===== config.mk =====
export PLATFORM = asap7
export DESIGN_NAME = axi_burst_read_master
export DESIGN_NICKNAME = d
export VERILOG_FILES = /design/src/rtl/axi_burst_read_master.sv
export SDC_FILE = /design/constraint.sdc
export NUM_CORES = 1
export LEC_CHECK = 0
export BUFFER_PORTS_ARGS = -buffer_cell BUFx2_ASAP7_75t_R
export CAP_MARGIN = 20
export CORE_MARGIN = 2.5
export CORE_UTILIZATION = 30
export CORNER = TC
export DETAILED_ROUTE_END_ITERATION = 8
export PLACE_DENSITY_LB_ADDON = 0.3
export SKIP_LAST_GASP = 1
export SLEW_MARGIN = 5
export SYNTH_ARGS = -nofsm -noshare
export SYNTH_HDL_FRONTEND = slang
export SYNTH_SLANG_ARGS = --single-unit

===== constraint.sdc =====
# times in ps, capacitances in fF
create_clock -name clk -period 370 [get_ports clk]
set_input_delay 74 -clock clk [delete_from_list [all_inputs] [get_ports clk]]
set_output_delay 74 -clock clk [all_outputs]
set_load 1 [all_outputs]

===== src/rtl/axi_burst_read_master.sv =====
// AXI4 burst read master: turns a one-cycle read command into a single AR
// transaction, forwards R beats with one cycle of latency, queues one command.
module axi_burst_read_master #(
  parameter int ADDR_WIDTH = 32,
  parameter int DATA_WIDTH = 32,
  parameter int MAX_BEATS  = 256
) (
  input  logic                  clk,
  input  logic                  rst_n,
  input  logic                  start_read,
  input  logic [ADDR_WIDTH-1:0] read_addr,
  input  logic [31:0]           read_len,
  input  logic [2:0]            read_size,
  input  logic [1:0]            read_burst,
  output logic [ADDR_WIDTH-1:0] araddr,
  output logic [7:0]            arlen,
  output logic [2:0]            arsize,
  output logic [1:0]            arburst,
  output logic                  arvalid,
  input  logic                  arready,
  input  logic [DATA_WIDTH-1:0] rdata,
  input  logic [1:0]            rresp,
  input  logic                  rlast,
  input  logic                  rvalid,
  output logic                  rready,
  output logic [DATA_WIDTH-1:0] rdata_out,
  output logic                  rvalid_out,
  output logic                  rlast_out,
  output logic                  busy,
  input  logic                  clear_errors,
  output logic                  resp_error,
  output logic                  last_mismatch,
  output logic                  len_error,
  output logic                  cmd_overflow
);

  localparam int CNT_W = $clog2(MAX_BEATS + 1);

  typedef enum logic [1:0] {
    IDLE     = 2'd0,
    AR_ISSUE = 2'd1,
    R_DATA   = 2'd2
  } state_t;

  state_t                state;
  logic [CNT_W-1:0]      beat_cnt;

  logic                  pend_valid;
  logic [ADDR_WIDTH-1:0] pend_addr;
  logic [7:0]            pend_len;
  logic [2:0]            pend_size;
  logic [1:0]            pend_burst;

  logic                  len_ok;
  logic [7:0]            cmd_arlen;
  logic                  r_beat;
  logic                  cnt_one;
  logic                  end_beat;

  always_comb begin
    len_ok    = (read_len != 32'd0) && (read_len <= 32'(MAX_BEATS));
    cmd_arlen = 8'(read_len - 32'd1);
    r_beat    = (state == R_DATA) && rvalid && rready;
    cnt_one   = (beat_cnt == CNT_W'(1));
    end_beat  = r_beat && (cnt_one || rlast);
    busy      = (state != IDLE) || pend_valid;
  end

  always_ff @(posedge clk or negedge rst_n) begin
    if (!rst_n) begin
      state         <= IDLE;
      beat_cnt      <= '0;
      araddr        <= '0;
      arlen         <= '0;
      arsize        <= '0;
      arburst       <= '0;
      arvalid       <= 1'b0;
      rready        <= 1'b0;
      rdata_out     <= '0;
      rvalid_out    <= 1'b0;
      rlast_out     <= 1'b0;
      pend_valid    <= 1'b0;
      pend_addr     <= '0;
      pend_len      <= '0;
      pend_size     <= '0;
      pend_burst    <= '0;
      resp_error    <= 1'b0;
      last_mismatch <= 1'b0;
      len_error     <= 1'b0;
      cmd_overflow  <= 1'b0;
    end else begin
      rvalid_out <= 1'b0;
      rlast_out  <= 1'b0;

      // Set events further down override this clear in the same cycle.
      if (clear_errors) begin
        resp_error    <= 1'b0;
        last_mismatch <= 1'b0;
        len_error     <= 1'b0;
        cmd_overflow  <= 1'b0;
      end

      case (state)
        IDLE: begin
        end

        AR_ISSUE: begin
          if (arready) begin
            arvalid  <= 1'b0;
            rready   <= 1'b1;
            beat_cnt <= CNT_W'(arlen) + CNT_W'(1);
            state    <= R_DATA;
          end
        end

        R_DATA: begin
          if (r_beat) begin
            rdata_out  <= rdata;
            rvalid_out <= 1'b1;
            rlast_out  <= end_beat;
            beat_cnt   <= beat_cnt - CNT_W'(1);
            if (rresp != 2'b00) begin
              resp_error <= 1'b1;
            end
            if (end_beat) begin
              rready <= 1'b0;
              if (cnt_one != rlast) begin
                last_mismatch <= 1'b1;
              end
              // Chain straight into the next AR so no IDLE bubble appears.
              if (pend_valid) begin
                araddr     <= pend_addr;
                arlen      <= pend_len;
                arsize     <= pend_size;
                arburst    <= pend_burst;
                arvalid    <= 1'b1;
                pend_valid <= 1'b0;
                state      <= AR_ISSUE;
              end else if (start_read && len_ok) begin
                araddr  <= read_addr;
                arlen   <= cmd_arlen;
                arsize  <= read_size;
                arburst <= read_burst;
                arvalid <= 1'b1;
                state   <= AR_ISSUE;
              end else begin
                state <= IDLE;
              end
            end
          end
        end

        default: begin
          state <= IDLE;
        end
      endcase

      if (start_read) begin
        if (!len_ok) begin
          len_error <= 1'b1;
        end else if (!pend_valid) begin
          if (state == IDLE) begin
            araddr  <= read_addr;
            arlen   <= cmd_arlen;
            arsize  <= read_size;
            arburst <= read_burst;
            arvalid <= 1'b1;
            state   <= AR_ISSUE;
          end else if (!end_beat) begin
            pend_valid <= 1'b1;
            pend_addr  <= read_addr;
            pend_len   <= cmd_arlen;
            pend_size  <= read_size;
            pend_burst <= read_burst;
          end
        end else begin
          cmd_overflow <= 1'b1;
        end
      end
    end
  end

endmodule


==> impl_metrics.yaml, run 1 <==
status:
  status: "completed"
place:
  place_area_um2: 130.2
  place.detailed.hpwl_um: 2119
  port-buffer-count: 195
  gp_routability_congestion: 0.5326
grt:
  grt.m2_usage_pct: 13.13
  grtUsagem3_pct: 10.91
  most_used_routing_layer: "M2"
  first_global_vias: 7426
  grt_pass1_wl_um: 4298
  grt.overflow.total: 0
  grt.m4_usage_pct: 3.613
  maximum_number_of_pins_on_one_net_before_global_route_repair: 50
  global_route.usage.total_pct: 6.092
worst_setup_path:
  cp_max_fo: 13
  critical_path.startpoint_type: "flop"
  worstPathCellList: "AND4x1 -> AND3x1 -> NAND2x1 -> AO21x2 -> INVx2 -> OR5x1 -> BUFx6f -> BUFx6f -> NAND2x1 -> OA21x2"
  crit_type: "flop to flop"
  worst-endpoint-required_ps: 435
  crit_path_top_delay_cell: "DFFASRHQNx1_ASAP7_75t_R"
  cp-end-kind: "flop"
  worst_r2r_startpoint: "beat_cnt[6]"
  setup.worst_path.start: "beat_cnt[6]"
  worst-endpoint-arrival_ps: 421
  worst_path_largest_cell_delay_ps: 68
floorplan:
  core-area_um2: 343.0
  ios: 196
  fp.dieH_um: 23.74
  core.rowCount: 68
  die_w_um: 23.74
  initial_cell_density_of_the_core_pct: 30.72
  full_die_area_um2: 563.6
detailed_routing:
  drt-total-wl_um: 2896
  drcViolationCount: 0
  drt_antenna_net_count: 0
  detail_route.first_pass.iterations: 4
  route.detailed.wl_per_inst_um: 2.354
  initialDrtViolationCount: 170
  post_drt_via_cell_ratio: 6.643
  vias: 8171
power:
  powerDensity_mw_per_mm2: 8153
  static-leakage-power_nw: 116.0
  worst_ir_drop_vdd_v: 0.003080
cells_and_area:
  nets: 1191
  antenna_cells_inserted: 0
  area.growth.synth_to_final_pct: 28.63
  layout_commonest_cell: "BUFx2_ASAP7_75t_R"
  final_layout_size_suffix_gt1_share_pct: 38.48
  filler_cell_count: 1768
  finish.instance_area_um2: 135.5
  final_cell_mix: "BUFx2_ASAP7_75t_R, DFFASRHQNx1_ASAP7_75t_R, TIEHIx1_ASAP7_75t_R"
cts:
  h-tree-depth: 4
  cts_sinks: 142
  cts.root.buffer_cell: "BUFx4_ASAP7_75t_R"
  cts_tree: "done"
  worst_skew_pair.late_latency_ps: 85
  path_clk_slew_ps: 16
  cts.path.max_buffers: 2
  tritoncts.num_buffers: 17
synthesis:
  post_synth_num_cell_types: 36
  synth_area_um2: 105.4
  yosys_register_bits: 142
  synth_warnings: 1
  async_reset_ff_share_pct: 100.0
  synth.yosys.seq_area_share_pct: 51.09
  synth.top_cell.area_share_pct: 51.09
  synth_top_area_cell: "DFFASRHQNx1_ASAP7_75t_R"
  synth_flop_cell: "DFFASRHQNx1_ASAP7_75t_R"
  avgSynthCellArea_um2: 0.1445
  syn_inst: 729
  post_synth_main_area_contributors: "DFFASRHQNx1_ASAP7_75t_R, AO21x1_ASAP7_75t_R, AO222x2_ASAP7_75t_R"
sta:
  final-hold-violation-count: 0
  finalSetupViolCount: 0
  worst-slew-pin-transition_ps: 161.6
  final.setup_skew_ps: 5.290
  final.setup.tns_ps: 0
  fmaxAchievable_ghz: 2.815
  layout_min_cycle_time_ps: 355.2
  final_max_slew_viol_count: 0
  slew_headroom_pct: 49.49
  final_min_period_over_clock_period_pct: 96.01
  rsz0062_at_grt: "false"
worst_hold_path:
  hp-class: "input pin to flop"
  hold_path.startpoint: "read_burst[1]"
job:
  max-cap-violations: 0
through the flow:
| step | setup slack, ps | hold WS [ps] | std cells | util (%) | power [mW] |
|---|---|---|---|---|---|
| 6_report | 14.75 | 11.18 | 1230 | 39.51 | 1.105 |
| 5_1_grt | 1.800 | 4.898 | 1230 | 39.51 | 1.147 |
| 4_1_cts | 2.423 | 1.744 | 1228 | 39.45 | 1.117 |
| 3_5_place_dp | 0.2020 | 56.15 | 1196 | 37.95 | 0.6896 |
| 3_3_place_gp | -0.3842 | 56.21 | 1196 | 37.95 | 0.6882 |
| 2_1_floorplan | 32.24 | 52.84 | 870 | - | 0.5791 |
synthesized netlist by cell type, types with 9 or more instances:
library cell / count
OR4x1_ASAP7_75t_R: 9
AND2x2_ASAP7_75t_R: 39
AND3x1_ASAP7_75t_R: 49
BUFx2_ASAP7_75t_R: 26
XNOR2x2_ASAP7_75t_R: 9
OR3x1_ASAP7_75t_R: 11
OA21x2_ASAP7_75t_R: 52
AO222x2_ASAP7_75t_R: 35
DFFASRHQNx1_ASAP7_75t_R: 142
AO21x1_ASAP7_75t_R: 91
BUFx3_ASAP7_75t_R: 9
NAND2x1_ASAP7_75t_R: 51
INVx1_ASAP7_75t_R: 137
sequential cells by signal, indices dropped and copies added (netlist names), 2 cells and up:
signal / flops
araddr: 32
pend_addr: 32
rdata_out: 32
beat_cnt: 9
arlen: 8
pend_len: 8
arsize: 3
pend_size: 3
arburst: 2
pend_burst: 2
state: 2
worst paths after layout:
kind,cells past startpoint,endpoint,slack [ps]
max reg2reg,10,pend_size[0],15
min in group asynchronous,2,araddr[28],17
min reg2reg,1,last_mismatch,55
max in group asynchronous,3,araddr[8],242
max,10,pend_size[0],15
min,2,pend_burst[1],11
where the power goes:
group	switching [mW]	total [mW]	internal (mW)
logic	0.122	0.241	0.119
clock network	0.206	0.427	0.221
registers	0.0200	0.437	0.417
repair_timing:
action                                 in CTS  in global routing
setup endpoints to repair                   0                  4
endpoints found under the hold margin       0                  5
gates resized for setup                     0                  2
hold buffers                                0                  2
setup buffers                               0                  0
worst max-delay path, delay by kind of cell, from the launching register on:
| kind | cells | cell delay, ps |
|---|---|---|
| AO/OA/AOI/OAI | 2 | 52 |
| buffers and inverters | 3 | 80 |
| flip-flops | 1 | 68 |
| AND/OR/NAND/NOR | 5 | 127 |
routing by layer:
| layer | part of all wire (%) | wire (um) |
|---|---|---|
| M2 | 38 | 1097 |
| M5 | 6.4 | 186 |
| M3 | 43 | 1237 |
| M4 | 13 | 374 |
| M7 | 0 | 0 |
| M6 | 0 | 0 |
layout make-up:
cell class	count	area [um^2]	share of cell area [%]
timing repair buffer	236	18.75	13.83
clock inverter	14	1.545	1.140
sequential	142	53.83	39.72
clock buffer	18	3.572	2.636
multi-input combinational	403	41.54	30.65
tap	136	3.966	2.926
inverter	139	6.124	4.518
tie	142	6.211	4.583
cells by family after synthesis:
family	after synthesis	share of synthesized area, %
AOI/OAI and AO/OA	208	22.08
and+or+nand+nor	185	15.76
buffers and inverters	183	9.506
DFF	142	51.09
xor gates and xnor gates	10	1.522
other	1	0.04151
No activity file was read; power rests on OpenSTA's default activity.
==> run 2: changes to the inputs <==
CORE_UTILIZATION = 55   (was 30)
PLACE_DENSITY = 0.82   (was not set)
PLACE_DENSITY_LB_ADDON = not set   (was 0.3)
==> run 2 against run 1 <==
Maximum frequency shrank 1.2%. Core utilization grew 32 points. Wire length is 10% lower. Largest cell class unchanged.
==> impl_metrics.yaml, run 2 (synthesis results as in run 1) <==
place:
  port-buffer-count: 195
  place.detailed.instances: 1144
  place.detailed.hpwl_um: 1927
  place_worst_setup_slack_ps: -6.667
  gp_routability_congestion: 0.5473
  place_area_um2: 127.6
sta:
  final_min_period_over_clock_period_pct: 97.20
  final.setup.tns_ps: 0
  final-hold-violation-count: 0
  slew_headroom_pct: 61.15
  fmaxAchievable_ghz: 2.781
  finalSetupViolCount: 0
  layout_min_cycle_time_ps: 359.6
  timing.final.ws_setup_ps: 10.36
  rsz0062_at_grt: "false"
  final_max_slew_viol_count: 0
  final.setup_skew_ps: 5.571
  worst-slew-pin-transition_ps: 124.3
  whs_ps: 4.110
cells_and_area:
  filler_cell_count: 997
  final_layout_size_suffix_gt1_share_pct: 37.57
  final_cell_mix: "BUFx2_ASAP7_75t_R, DFFASRHQNx1_ASAP7_75t_R, TIEHIx1_ASAP7_75t_R"
  nets: 1175
  multi_input_comb_area_um2: 41.54
  antenna_cells_inserted: 0
  layout.core_utilization_pct: 71.73
  layout_commonest_cell: "BUFx2_ASAP7_75t_R"
  largest_registers: "araddr (32), pend_addr (32), rdata_out (32)"
  area.growth.synth_to_final_pct: 26.55
  layout.cells.non_filler: 1178
  seqCellArea_um2: 53.83
  finish.instance_area_um2: 133.3
power:
  worst_ir_drop_vdd_v: 0.004217
  total_power_mw: 1.139
  static-leakage-power_nw: 114.2
  powerDensity_mw_per_mm2: 8541
detailed_routing:
  m2_length_um: 894
  initialDrtViolationCount: 207
  detailroute.wirelength.m4_um: 414
  drt-total-wl_um: 2602
  post_drt_via_cell_ratio: 6.905
  vias: 8134
  route.m3.wl_um: 1147
  route.detailed.wl_per_inst_um: 2.209
  drcViolationCount: 0
  drt_antenna_net_count: 0
  detail_route.first_pass.iterations: 3
cts:
  worst_skew_pair.late_latency_ps: 84
  path_clk_slew_ps: 15
  h-tree-depth: 4
  cts_sinks: 142
  cts.path.max_buffers: 2
  cts.root.buffer_cell: "BUFx4_ASAP7_75t_R"
  tritoncts.num_buffers: 17
  ctsHoldBuffers: 0
  cts_tree: "done"
floorplan:
  initial_cell_density_of_the_core_pct: 56.68
  die_w_um: 18.84
  ios: 196
  full_die_area_um2: 355.0
  fp.dieH_um: 18.84
  core-area_um2: 185.9
  core.rowCount: 50
worst_setup_path:
  cp-end-kind: "flop"
  worst-endpoint-arrival_ps: 424
  crit_type: "flop to flop"
  worst-endpoint-required_ps: 435
  critical_path.startpoint_type: "flop"
  cp_max_fo: 29
grt:
  grt_pass1_wl_um: 4001
  global_route.usage.total_pct: 8.730
  maximum_number_of_pins_on_one_net_before_global_route_repair: 67
  grt.overflow.total: 0
  first_global_vias: 7452
job:
  max-cap-violations: 0
worst_hold_path:
  hp-class: "input pin to asynchronous set/reset pin"
status:
  status: "completed"
## run 2: worst max-delay path, stage by stage, from the launching register on
cell,delay [ps]
DFFASRHQNx1_ASAP7_75t_R,70
AND4x1_ASAP7_75t_R,27
AND3x1_ASAP7_75t_R,18
NAND2x1_ASAP7_75t_R,18
AO21x2_ASAP7_75t_R,30
INVx2_ASAP7_75t_R,12
OR5x1_ASAP7_75t_R,59
BUFx3_ASAP7_75t_R,27
BUFx6f_ASAP7_75t_R,25
NAND2x1_ASAP7_75t_R,19
OA21x2_ASAP7_75t_R,23
## run 2: timing repair
action | CTS | global route
setup buffers | 0 | 2
resized for setup | 0 | 1
setup endpoints to repair | 0 | 24
## run 2: final timing paths
path | to | cells past startpoint | from | slack [ps]
min in group clk | len_error | 2 | clear_errors | 7
max | pend_addr[1] | 10 | beat_cnt[7] | 10
max reg2reg | pend_addr[1] | 10 | beat_cnt[7] | 10
min | rdata_out[9] | 1 | rst_n | 4
min reg2reg | arvalid | 1 | arvalid | 57
max in group asynchronous | araddr[3] | 2 | rst_n | 253
## run 2: area by class of cell
type	instances	share of cell area, %
Clock buffer	26	3.739
Inverter	139	4.592
Tap cell	100	2.187
Sequential cell	142	40.37
Tie cell	142	4.658
Clock inverter	6	0.3717
Multi-Input combinational cell	403	31.15
Timing Repair Buffer	220	12.93
## run 2: where the power goes
group / switching (mW) / internal, mW
clock network: 0.178 / 0.281
registers: 0.0211 / 0.418
logic: 0.123 / 0.117
total: 0.322 / 0.817
## run 2: layer usage
layer / track usage, % / vias up / share of wire, %
M7: 0 / - / 0
M6: 0 / 0 / 0
M5: 3.529 / 0 / 5.6
M4: 5.060 / 111 / 16
M3: 15.66 / 659 / 44
M2: 18.95 / 4386 / 34
M1: - / 2978 / -
